## src/rtl/pipeline_hazard_ctrl.sv

```systemverilog
// pipeline_hazard_ctrl
// Central stall/flush controller for the 5-stage pipeline. Resolves data-memory
// wait, taken-branch and load-use hazards, owns the data-memory request, and
// keeps saturating stall/flush counters plus a sticky memory-timeout flag.
//
// Data-memory handshake: dmem_req is high whenever the instruction in MEM is a
// load or store. An access completes on the rising edge of a cycle where both
// dmem_req and dmem_ack are high. Until then the request stays asserted, because
// the frozen EX/MEM register keeps MEM_ld/MEM_str stable.
module pipeline_hazard_ctrl #(
   parameter int XLEN     = 32,
   parameter int CNT_W    = 16,
   parameter int MAX_WAIT = 16
) (
   input  logic             clk,
   input  logic             rst,
   input  logic [4:0]       ID_rs1,
   input  logic [4:0]       ID_rs2,
   input  logic             ID_use_rs1,
   input  logic             ID_use_rs2,
   input  logic [4:0]       EX_rd,
   input  logic             EX_we,
   input  logic             EX_ld,
   input  logic             EX_taken,
   input  logic             MEM_ld,
   input  logic             MEM_str,
   input  logic             dmem_ack,
   output logic             dmem_req,
   output logic             pc_en,
   output logic             if_id_en,
   output logic             id_ex_en,
   output logic             ex_mem_en,
   output logic             mem_wb_en,
   output logic             if_id_flush,
   output logic             id_ex_flush,
   output logic             mem_wb_bubble,
   output logic [CNT_W-1:0] stall_cnt,
   output logic [CNT_W-1:0] flush_cnt,
   output logic             mem_err,
   output logic             dbg_state_o
);

   localparam int                WAIT_W    = $clog2(MAX_WAIT) + 1;
   localparam logic [WAIT_W-1:0] WAIT_LAST = WAIT_W'(MAX_WAIT - 1);

   // Reject parameter sets the timeout logic cannot honour.
   generate
      if (MAX_WAIT < 2 || XLEN < 1) begin : g_param_check
         $error("pipeline_hazard_ctrl: MAX_WAIT must be >= 2 and XLEN >= 1");
      end
   endgenerate

   typedef enum logic {
      RUN      = 1'b0,
      MEM_WAIT = 1'b1
   } state_t;

   state_t            state_q, state_d;
   logic [WAIT_W-1:0] wait_cnt_q, wait_cnt_d;
   logic [CNT_W-1:0]  stall_cnt_q, stall_cnt_d;
   logic [CNT_W-1:0]  flush_cnt_q, flush_cnt_d;
   logic              mem_err_q, mem_err_d;

   logic memop;
   logic mem_stall;
   logic load_use;

   assign memop     = MEM_ld | MEM_str;
   assign mem_stall = memop & ~dmem_ack;
   assign load_use  = EX_ld & EX_we & (EX_rd != 5'd0) &
                      ((ID_use_rs1 & (ID_rs1 == EX_rd)) |
                       (ID_use_rs2 & (ID_rs2 == EX_rd)));

   // Control outputs: memory stall beats taken branch beats load-use; all held low in reset.
   always_comb begin
      dmem_req      = 1'b0;
      pc_en         = 1'b0;
      if_id_en      = 1'b0;
      id_ex_en      = 1'b0;
      ex_mem_en     = 1'b0;
      mem_wb_en     = 1'b0;
      if_id_flush   = 1'b0;
      id_ex_flush   = 1'b0;
      mem_wb_bubble = 1'b0;
      if (rst) begin
         dmem_req  = memop;
         mem_wb_en = 1'b1;
         if (mem_stall) begin
            // Freeze PC..EX/MEM; MEM/WB drains a bubble while memory is busy.
            mem_wb_bubble = 1'b1;
         end else begin
            ex_mem_en = 1'b1;
            id_ex_en  = 1'b1;
            if (EX_taken) begin
               // Squash both younger instructions; the ID one cannot cause a load-use.
               pc_en       = 1'b1;
               if_id_en    = 1'b1;
               if_id_flush = 1'b1;
               id_ex_flush = 1'b1;
            end else if (load_use) begin
               // Hold PC and IF/ID one cycle, inject a bubble into ID/EX.
               id_ex_flush = 1'b1;
            end else begin
               pc_en    = 1'b1;
               if_id_en = 1'b1;
            end
         end
      end
   end

   // Next-state values for the FSM, wait timer, sticky error and saturating counters.
   always_comb begin
      state_d     = mem_stall ? MEM_WAIT : RUN;
      wait_cnt_d  = '0;
      mem_err_d   = mem_err_q;
      stall_cnt_d = stall_cnt_q;
      flush_cnt_d = flush_cnt_q;
      if (state_q == MEM_WAIT && mem_stall) begin
         if (wait_cnt_q >= WAIT_LAST) begin
            mem_err_d = 1'b1;
         end
         if (wait_cnt_q != '1) begin
            wait_cnt_d = wait_cnt_q + WAIT_W'(1);
         end else begin
            wait_cnt_d = wait_cnt_q;
         end
      end
      if (!pc_en && stall_cnt_q != '1) begin
         stall_cnt_d = stall_cnt_q + CNT_W'(1);
      end
      if (if_id_flush && flush_cnt_q != '1) begin
         flush_cnt_d = flush_cnt_q + CNT_W'(1);
      end
   end

   // FSM state and its registered outputs (counters, timeout flag).
   always_ff @(posedge clk or negedge rst) begin
      if (!rst) begin
         state_q     <= RUN;
         wait_cnt_q  <= '0;
         stall_cnt_q <= '0;
         flush_cnt_q <= '0;
         mem_err_q   <= 1'b0;
      end else begin
         state_q     <= state_d;
         wait_cnt_q  <= wait_cnt_d;
         stall_cnt_q <= stall_cnt_d;
         flush_cnt_q <= flush_cnt_d;
         mem_err_q   <= mem_err_d;
      end
   end

   assign stall_cnt   = stall_cnt_q;
   assign flush_cnt   = flush_cnt_q;
   assign mem_err     = mem_err_q;
   assign dbg_state_o = (state_q == MEM_WAIT);

endmodule

```

## config.mk

```make
export PLATFORM = asap7
export DESIGN_NAME = pipeline_hazard_ctrl
export DESIGN_NICKNAME = d
export VERILOG_FILES = /design/src/rtl/pipeline_hazard_ctrl.sv
export SDC_FILE = /design/constraint.sdc
export NUM_CORES = 1
export LEC_CHECK = 0
export BUFFER_PORTS_ARGS = -buffer_cell BUFx2_ASAP7_75t_R
export CAP_MARGIN = 40
export CORE_UTILIZATION = 45
export CORNER = WC
export DETAILED_ROUTE_END_ITERATION = 6
export PLACE_DENSITY_LB_ADDON = 0.05
export RECOVER_POWER = 25
export SLEW_MARGIN = 25
export SYNTH_ARGS = -nofsm -noshare
export SYNTH_HDL_FRONTEND = slang
export SYNTH_SLANG_ARGS = --single-unit
```

## constraint.sdc

```tcl
# times in ps, capacitances in fF
create_clock -name clk -period 1840 [get_ports clk]
set_input_delay 276 -clock clk [delete_from_list [all_inputs] [get_ports clk]]
set_output_delay 276 -clock clk [all_outputs]
set_load 5 [all_outputs]
```

==> flow_metrics.tcl, run 1 <==
set metrics [dict create \
    status "finished, final reports clean" \
    cts.sink_count 39 \
    diodes 0 \
    start_util_pct 46.7 \
    num_vias 2102 \
    holdPathStages 1 \
    wire_per_inst_um 1.44 \
    insertion_delay_ps 79 \
    grt_usage_pct 6.47 \
    fin_ws_ps 965 \
    critPathKind "in -> out" \
    die_h_um 10.3 \
    grt_pass1_vias 2012 \
    hold_viol_final 0 \
    place_ws_ps 963 \
    final_core_util_pct 59.5 \
    fin_crit_sh_pct 47.6 \
    final_nets 341 \
    cts_buffers 5 \
    ys_ff_latch 39 \
    htreeDepth 2 \
    drtIter0Drc 19 \
    max_stage_delay_ps 50 \
    wl_m3_um 266 \
    tightest_slew_ps 178 \
    post_synth.cell_area_avg_um2 0.149 \
    cts_hold_buf 0 \
    cts_resized 0 \
    worstRegToRegCells 7 \
    seq_area_frac_synth_pct 47.3 \
    final_common_cell "BUFx2" \
    ys_types 28 \
    r2r_start "stall_cnt[0]" \
    path_cells "BUFx2 > NOR2x1 > OR2x2 > NAND2x1 > INVx1 > NAND2x1 > INVx1 > OR2x2 > BUFx2" \
    synthCells 209 \
    die_w_um 10.3 \
    vias_per_cell 5.59 \
    drc 0 \
    cp.arrival_ps 599 \
    dieArea_um2 107 \
    critPathSlowestCell "OR2x2" \
    power_density_nw_per_um2 1910 \
    slew_headroom_pct 44.4 \
    ios 68 \
    grt_max_degree 28 \
    place.port_buffers 67 \
    drv_cap 0 \
    wl_m4_um 48 \
    period_minus_slack_ps 875 \
    setup_viol 0 \
    r2r_end "stall_cnt[13]" \
    root_buffer "BUFx2" \
    grt_pass1_wl_um 900 \
    dp_hpwl_um 449 \
    cts.path.max_buffers 2 \
    mostFrequentLayoutCells "73 x BUFx2, 39 x INVx1, 39 x DFFASRHQNx1, 39 x TIEHIx1, 24 x XNOR2x2" \
    p_leak_nw 370 \
    hp-class "reg -> reg" \
    required_ps 1564 \
    place_area_um2 39.1 \
    dr.pass1.iters 3 \
    topRoutingLayerUsed "M5" \
    fin_area_um2 39.8 \
    drive_above_1_share_pct 41.8 \
    core_um2 66.9 \
    cp-startpoint "MEM_ld" \
    tritoncts "built" \
    postRouteAntennaNets 0 \
    grt_remaining_overflow 0 \
    r2r_setup_slack_ps 1179 \
    tns_ps 0 \
    finClkSkew_ps 8.63 \
    drt-total-wl_um 543 \
    clk_pin_slew_worst_paths_ps 53 \
    yosys_warnings 1 \
    num_rows 30 \
    fmax_mhz 1140 \
    m2_length_um 205 \
    vdd_ir_drop_max_v 0.000615 \
    crit_fanout 5 \
    areaGrowthSynthToFinish_pct 27.5 \
    cts_setup_buffers 0 \
    end_kind "output pin" \
    worstSetupStartpointType "input port" \
    slew_viol_final 0 \
    place_congestion 0.525 \
    rsz0062_at_grt "no" \
    netlist_area_um2 31.2 \
    critPathCapture "pc_en" \
]
==> worst min-delay path by stage <==
stage	from	endpoint	slack, ps
after floorplan	stall_cnt[15]	stall_cnt[15]	82
after global placement	stall_cnt[15]	stall_cnt[15]	87
after detailed placement	flush_cnt[15]	flush_cnt[15]	86
after CTS	stall_cnt[15]	stall_cnt[15]	85
after global routing	stall_cnt[15]	stall_cnt[15]	88
final	stall_cnt[15]	stall_cnt[15]	85
==> worst max-delay path: cells and delay by family <==
kind          cells  cell delay (ps)
buf+inv           4              138
simple gates      5              182
==> layout make-up <==
| cell class | instances | area (µm²) |
|---|---|---|
| tie | 39 | 1.71 |
| timing repair buffer | 68 | 4.96 |
| clock buffer | 7 | 0.744 |
| inverter | 41 | 1.82 |
| fill | 404 | 27.1 |
| multi-input combinational | 122 | 14.1 |
| tap | 60 | 1.75 |
| sequential | 39 | 14.8 |
==> kinds of logic (layout without fill, tap and decap cells) <==
| group | count (synthesis) | in the layout | synth area share, % |
|---|---|---|---|
| xor+xnor | 29 | 29 | 15.1 |
| compound gates | 21 | 21 | 8.03 |
| buf+inv | 47 | 116 | 7.47 |
| flops | 39 | 39 | 47.3 |
| other cells | 1 | 39 | 0.140 |
| simple gates | 72 | 72 | 21.9 |
==> Yosys cell counts, drive strengths merged <==
| cell | count | share of area, % |
|---|---|---|
| OR2 | 8 | 2.2 |
| OR5 | 6 | 2.2 |
| NAND2 | 6 | 1.7 |
| AND2 | 7 | 2.1 |
| OAI21 | 6 | 2.2 |
| AO21 | 1 | 0.28 |
| OA31 | 1 | 0.70 |
| XNOR2 | 29 | 15 |
| OR3 | 7 | 2.0 |
| AOI21 | 4 | 1.5 |
| NOR2 | 15 | 4.2 |
| DFFASRHQN | 39 | 47 |
| INV | 41 | 5.8 |
| AND3 | 9 | 2.6 |
| BUF | 6 | 1.6 |
| OR4 | 9 | 3.0 |
| OA21 | 5 | 1.6 |
| TIEHI | 1 | 0.14 |
| AOI211 | 1 | 0.56 |
| OA211 | 3 | 1.1 |
| AND4 | 5 | 1.8 |
==> registers in the layout, summed over array words and instances, names as in the netlist <==
name         count
flush_cnt       16
stall_cnt       16
wait_cnt_q       5
dbg_state_o      1
mem_err          1
==> metrics by stage <==
stage | std cells | power, mW | hold WS (ps)
3_5_place_dp | 369 | 0.0656 | 86.4
2_1_floorplan | 247 | 0.0564 | 81.9
5_1_grt | 376 | 0.0789 | 88.0
4_1_cts | 376 | 0.0766 | 85.4
6_report | 376 | 0.0761 | 85.0
3_3_place_gp | 369 | 0.0654 | 86.5
==> per-layer routing <==
metal  track usage [%]  vias to the layer above
M5                2.53                        0
M2                13.3                     1125
M3                12.5                      105
M1                   -                      832
M6                   0                        0
M4                3.44                       40
M7                   0                        -
==> report_power, final <==
part	total, mW	internal [mW]	switching, mW
sequential	0.0305	0.0247	0.00572
clock	0.0113	0.00538	0.00592
combinational	0.0342	0.0138	0.0201
Power figures use the tool's default switching activity.
==> run 2: changes to the inputs <==
==> constraint.sdc (replaced) <==
# times in ps, capacitances in fF
create_clock -name clk -period 730 [get_ports clk]
set_input_delay 109.5 -clock clk [delete_from_list [all_inputs] [get_ports clk]]
set_output_delay 109.5 -clock clk [all_outputs]
set_load 5 [all_outputs]
==> run 2 against run 1 <==
Sequential power rose to 2.5 times the previous value. Critical path depth is 2 lower. Register-to-register slack got worse by 1100 ps. First-iteration DRC count grew to 2.7 times the previous value. Sequential cell count is the same. Final cell count unchanged. Setup slack worse by 890 ps. Power grew to 2.5 times the previous value. Largest cell class unchanged.
==> flow_metrics.tcl, run 2 (synthesis gave the netlist of run 1 again) <==
set metrics [dict create \
    status "finished, final reports clean" \
    grt_pass1_vias 2065 \
    slew_viol_final 0 \
    cts_resized 0 \
    setup_viol 0 \
    mostFrequentLayoutCells "73 x BUFx2, 39 x INVx1, 39 x DFFASRHQNx1, 39 x TIEHIx1, 24 x XNOR2x2" \
    drc 0 \
    multiInputGateArea_um2 14.1 \
    fin_ws_ps 75.2 \
    wire_per_inst_um 1.46 \
    num_rows 30 \
    fmax_mhz 1530 \
    finalNonFillerCells 376 \
    hp-class "in -> async" \
    wl_m3_um 249 \
    seq_area_um2 14.8 \
    areaGrowthSynthToFinish_pct 27.5 \
    vdd_ir_drop_max_v 0.00133 \
    p_leak_nw 370 \
    postRouteAntennaNets 0 \
    grt_remaining_overflow 0 \
    grt_pass1_wl_um 911 \
    final_nets 341 \
    clk_pin_slew_worst_paths_ps 53 \
    die_w_um 10.3 \
    htreeDepth 2 \
    slew_headroom_pct 41.2 \
    cts.path.max_buffers 2 \
    tritoncts "built" \
    holdWs_ps 31.5 \
    final_common_cell "BUFx2" \
    end_kind "register" \
    root_buffer "BUFx2" \
    critPathKind "reg -> reg" \
    nFillCells 415 \
    rsz0062_at_grt "no" \
    core_um2 66.9 \
    fin_crit_sh_pct 89.7 \
    place.port_buffers 67 \
    tns_ps 0 \
    worstSetupStartpointType "register" \
    insertion_delay_ps 78 \
    finClkSkew_ps 7.44 \
    cp.arrival_ps 706 \
    power_density_nw_per_um2 4800 \
    worstRegToRegCells 7 \
    die_h_um 10.3 \
    wl_m4_um 67 \
    period_minus_slack_ps 655 \
    crit_fanout 14 \
    drt-total-wl_um 548 \
    place_congestion 0.532 \
    m2_length_um 206 \
    dp_cells 369 \
    cts_hold_buf 0 \
    cts_setup_buffers 0 \
    drtIter0Drc 51 \
    cts.sink_count 39 \
    ios 68 \
    grt_max_degree 29 \
    num_vias 2147 \
    vias_per_cell 5.71 \
    dieArea_um2 107 \
    place_ws_ps 82.3 \
    grt_usage_pct 6.48 \
    diodes 0 \
    dr.pass1.iters 2 \
    drive_above_1_share_pct 41.8 \
    hold_viol_final 0 \
    cts_buffers 5 \
    required_ps 781 \
    drv_cap 0 \
    dp_hpwl_um 452 \
    tightest_slew_ps 188 \
    start_util_pct 46.7 \
]
## run 2: cell counts in the layout (fill, tap and decap cells not counted)
Identical to the previous run, type by type.
## run 2: path summary, 6_finish.rpt
| kind | start | end | slack [ps] |
|---|---|---|---|
| worst min register to register | stall_cnt[15] | stall_cnt[15] | 84 |
| worst max-delay path | stall_cnt[0] | stall_cnt[13] | 75 |
| worst min-delay path | rst | flush_cnt[15] | 31 |
| max in group asynchronous | rst | wait_cnt_q[3] | 537 |
| worst max register to register | stall_cnt[0] | stall_cnt[13] | 75 |
| min in group clk | dmem_ack | dbg_state_o | 69 |
## run 2: metrics by stage
stage / utilization [%] / cell area, µm² / total power [mW]
floorplan: - / 32.9 / 0.142
global placement: 58.4 / 39.1 / 0.165
detailed placement: 58.4 / 39.1 / 0.165
CTS: 59.5 / 39.8 / 0.193
global route: 59.5 / 39.8 / 0.198
finish: 59.5 / 39.8 / 0.191
## run 2: routing by layer
metal  global-route usage (%)  up-vias  part of all wire, %
M7                          0        -                    0
M4                       3.93       35                   12
M5                       2.45        0                  4.4
M2                       13.4     1147                   38
M6                          0        0                    0
M1                          -      833                    -
M3                       12.2      132                   45
## run 2: layout make-up
type	count	share of cell area, %
clock buffers	7	1.87
tie cells	39	4.28
inverters	41	4.58
multi-input cells	122	35.3
flip-flops and latches	39	37.1
well taps	60	4.39
repair buffers	68	12.4
## run 2: worst max-delay path, cell delays in order, from the launching register on
cell         delay (ps)
DFFASRHQNx1         123
OR4x1                71
OR5x1                85
OR5x1                90
OR5x1                75
OA211x2              89
AND3x1               49
XNOR2x2              45
## run 2: power by group
group	switching [mW]	leakage [nW]	internal, mW	total, mW
sequential	0.0142	95.0	0.0623	0.0766
clock	0.0150	12.3	0.0136	0.0286
combinational	0.0510	263	0.0349	0.0861
total	0.0803	370	0.111	0.191
==> run 3: changes to the inputs <==
--- a/config.mk
+++ b/config.mk
@@ -7,7 +7,9 @@
 export LEC_CHECK = 0
 export BUFFER_PORTS_ARGS = -buffer_cell BUFx2_ASAP7_75t_R
 export CAP_MARGIN = 40
-export CORE_UTILIZATION = 45
+export CELL_PAD_IN_SITES_DETAIL_PLACEMENT = 1
+export CELL_PAD_IN_SITES_GLOBAL_PLACEMENT = 1
+export CORE_UTILIZATION = 38
 export CORNER = WC
 export DETAILED_ROUTE_END_ITERATION = 6
 export PLACE_DENSITY_LB_ADDON = 0.05
==> run 3 against run 2 <==
Sequential power is essentially flat. Setup slack lost 1.5 ps. Sequential share of layout area grew 0.054 points. Clock power shrank 21%. First-iteration DRC count grew 3.9%. Final cell count grew 1.6%. Largest power group unchanged. Fmax shrank 0.24%.
==> flow_metrics.tcl, run 3 (synthesis gave the netlist of run 1 again) <==
set metrics [dict create \
    finalNonFillerCells 382 \
    p_leak_nw 365 \
    dieArea_um2 122 \
    vias_per_cell 5.47 \
    tritoncts "built" \
    cts.sink_count 39 \
    slew_viol_final 0 \
    hold_viol_final 0 \
    nFillCells 557 \
    period_minus_slack_ps 656 \
    place.port_buffers 67 \
    power_density_nw_per_um2 4670 \
    grt_usage_pct 6.17 \
    hp-class "in -> async" \
    m2_usage_pct 12.8 \
    place_congestion 0.518 \
    num_rows 33 \
    drv_cap 0 \
    worstRegToRegCells 7 \
    crit_fanout 14 \
    grt_pass1_vias 2159 \
    num_vias 2089 \
    grt_use_m3_pct 11.9 \
    slew_headroom_pct 37.6 \
    place_area_um2 39.3 \
    fin_area_um2 39.8 \
    tightest_slew_ps 200 \
    postRouteAntennaNets 0 \
    insertion_delay_ps 80 \
    multiInputGateArea_um2 14.1 \
    cts_buffers 5 \
    status "finished, final reports clean" \
    cts_hold_buf 0 \
    start_util_pct 38.9 \
    critPathKind "reg -> reg" \
    grt_pass1_wl_um 982 \
    root_buffer "BUFx2" \
    cts.path.max_buffers 2 \
    clk_pin_slew_worst_paths_ps 57 \
    setup_viol 0 \
    die_h_um 11.1 \
    cp.arrival_ps 709 \
    cts_setup_buffers 0 \
    drt-total-wl_um 585 \
    seq_area_um2 14.8 \
    drtIter0Drc 53 \
    vdd_ir_drop_max_v 0.00130 \
    htreeDepth 2 \
    r2r_setup_slack_ps 74 \
    final_nets 341 \
    drive_above_1_share_pct 41.8 \
    end_kind "register" \
    ios 68 \
    worstSetupStartpointType "register" \
    grt_max_degree 31 \
    rsz0062_at_grt "no" \
    mostFrequentLayoutCells "74 x BUFx2, 39 x INVx1, 39 x DFFASRHQNx1, 39 x TIEHIx1, 24 x XNOR2x2" \
    diodes 0 \
    areaGrowthSynthToFinish_pct 27.4 \
    grt_remaining_overflow 0 \
    r2r_end "stall_cnt[13]" \
    finClkSkew_ps 10.5 \
    busiest_layer "M2" \
    wire_per_inst_um 1.53 \
    drc 0 \
    tns_ps 0 \
    dr.pass1.iters 3 \
    dp_hpwl_um 484 \
    dp_cells 375 \
    grtUsagem4_pct 3.15 \
    r2r_start "stall_cnt[0]" \
    core_um2 80.4 \
    cts_resized 0 \
    fmax_mhz 1520 \
    required_ps 782 \
    fin_crit_sh_pct 89.9 \
    final_common_cell "BUFx2" \
    die_w_um 11.1 \
]
## run 3: cell count changes in the layout (fill, tap and decap cells not counted)
cell / before / now
BUFx8: 1 / 0
BUFx2: 73 / 74
BUFx10: 1 / 0
INVx3: 0 / 1
## run 3: stage by stage
step / setup slack (ps) / hold slack (ps) / utilization (%) / total power, mW
6_report: 73.7 / 25.5 / 49.5 / 0.186
5_1_grt: 55.7 / 21.8 / 49.5 / 0.193
4_1_cts: 71.1 / 24.3 / 49.5 / 0.188
3_5_place_dp: 79.9 / 86.9 / 48.9 / 0.166
3_3_place_gp: 90.2 / 86.3 / 48.9 / 0.165
2_1_floorplan: 120 / 81.3 / - / 0.142
## run 3: per-layer routing
layer / share of wire, % / wire (µm)
M3: 47 / 273
M2: 39 / 227
M4: 9.6 / 56
M6: 0 / 0
M7: 0 / 0
M5: 4.6 / 27
## run 3: where the power goes
part	internal (mW)	switching (mW)
Sequential	0.0623	0.0144
Clock	0.00700	0.0155
Combinational	0.0349	0.0512
## run 3: worst max path at each step
stage	from	end	slack (ps)	cells after the start
4_1_cts	stall_cnt[0]	stall_cnt[13]	71	7
3_5_place_dp	stall_cnt[0]	stall_cnt[13]	80	7
3_3_place_gp	stall_cnt[0]	stall_cnt[13]	90	7
2_1_floorplan	stall_cnt[0]	stall_cnt[6]	120	8
5_1_grt	stall_cnt[0]	stall_cnt[13]	56	7
6_report	stall_cnt[0]	stall_cnt[13]	74	7
## run 3: critical path, cell delays in order (launching register included)
cell,delay [ps]
DFFASRHQNx1,123
OR4x1,72
OR5x1,85
OR5x1,92
OR5x1,75
OA211x2,90
AND3x1,49
XNOR2x2,45
## run 3: area by class of cell
class | instances | area share, %
well taps | 66 | 4.84
clock inverters | 1 | 0.183
flip-flops and latches | 39 | 37.2
tie cells | 39 | 4.29
repair buffers | 68 | 12.5
inverters | 41 | 4.58
multi-input cells | 122 | 35.4
clock buffers | 6 | 1.10
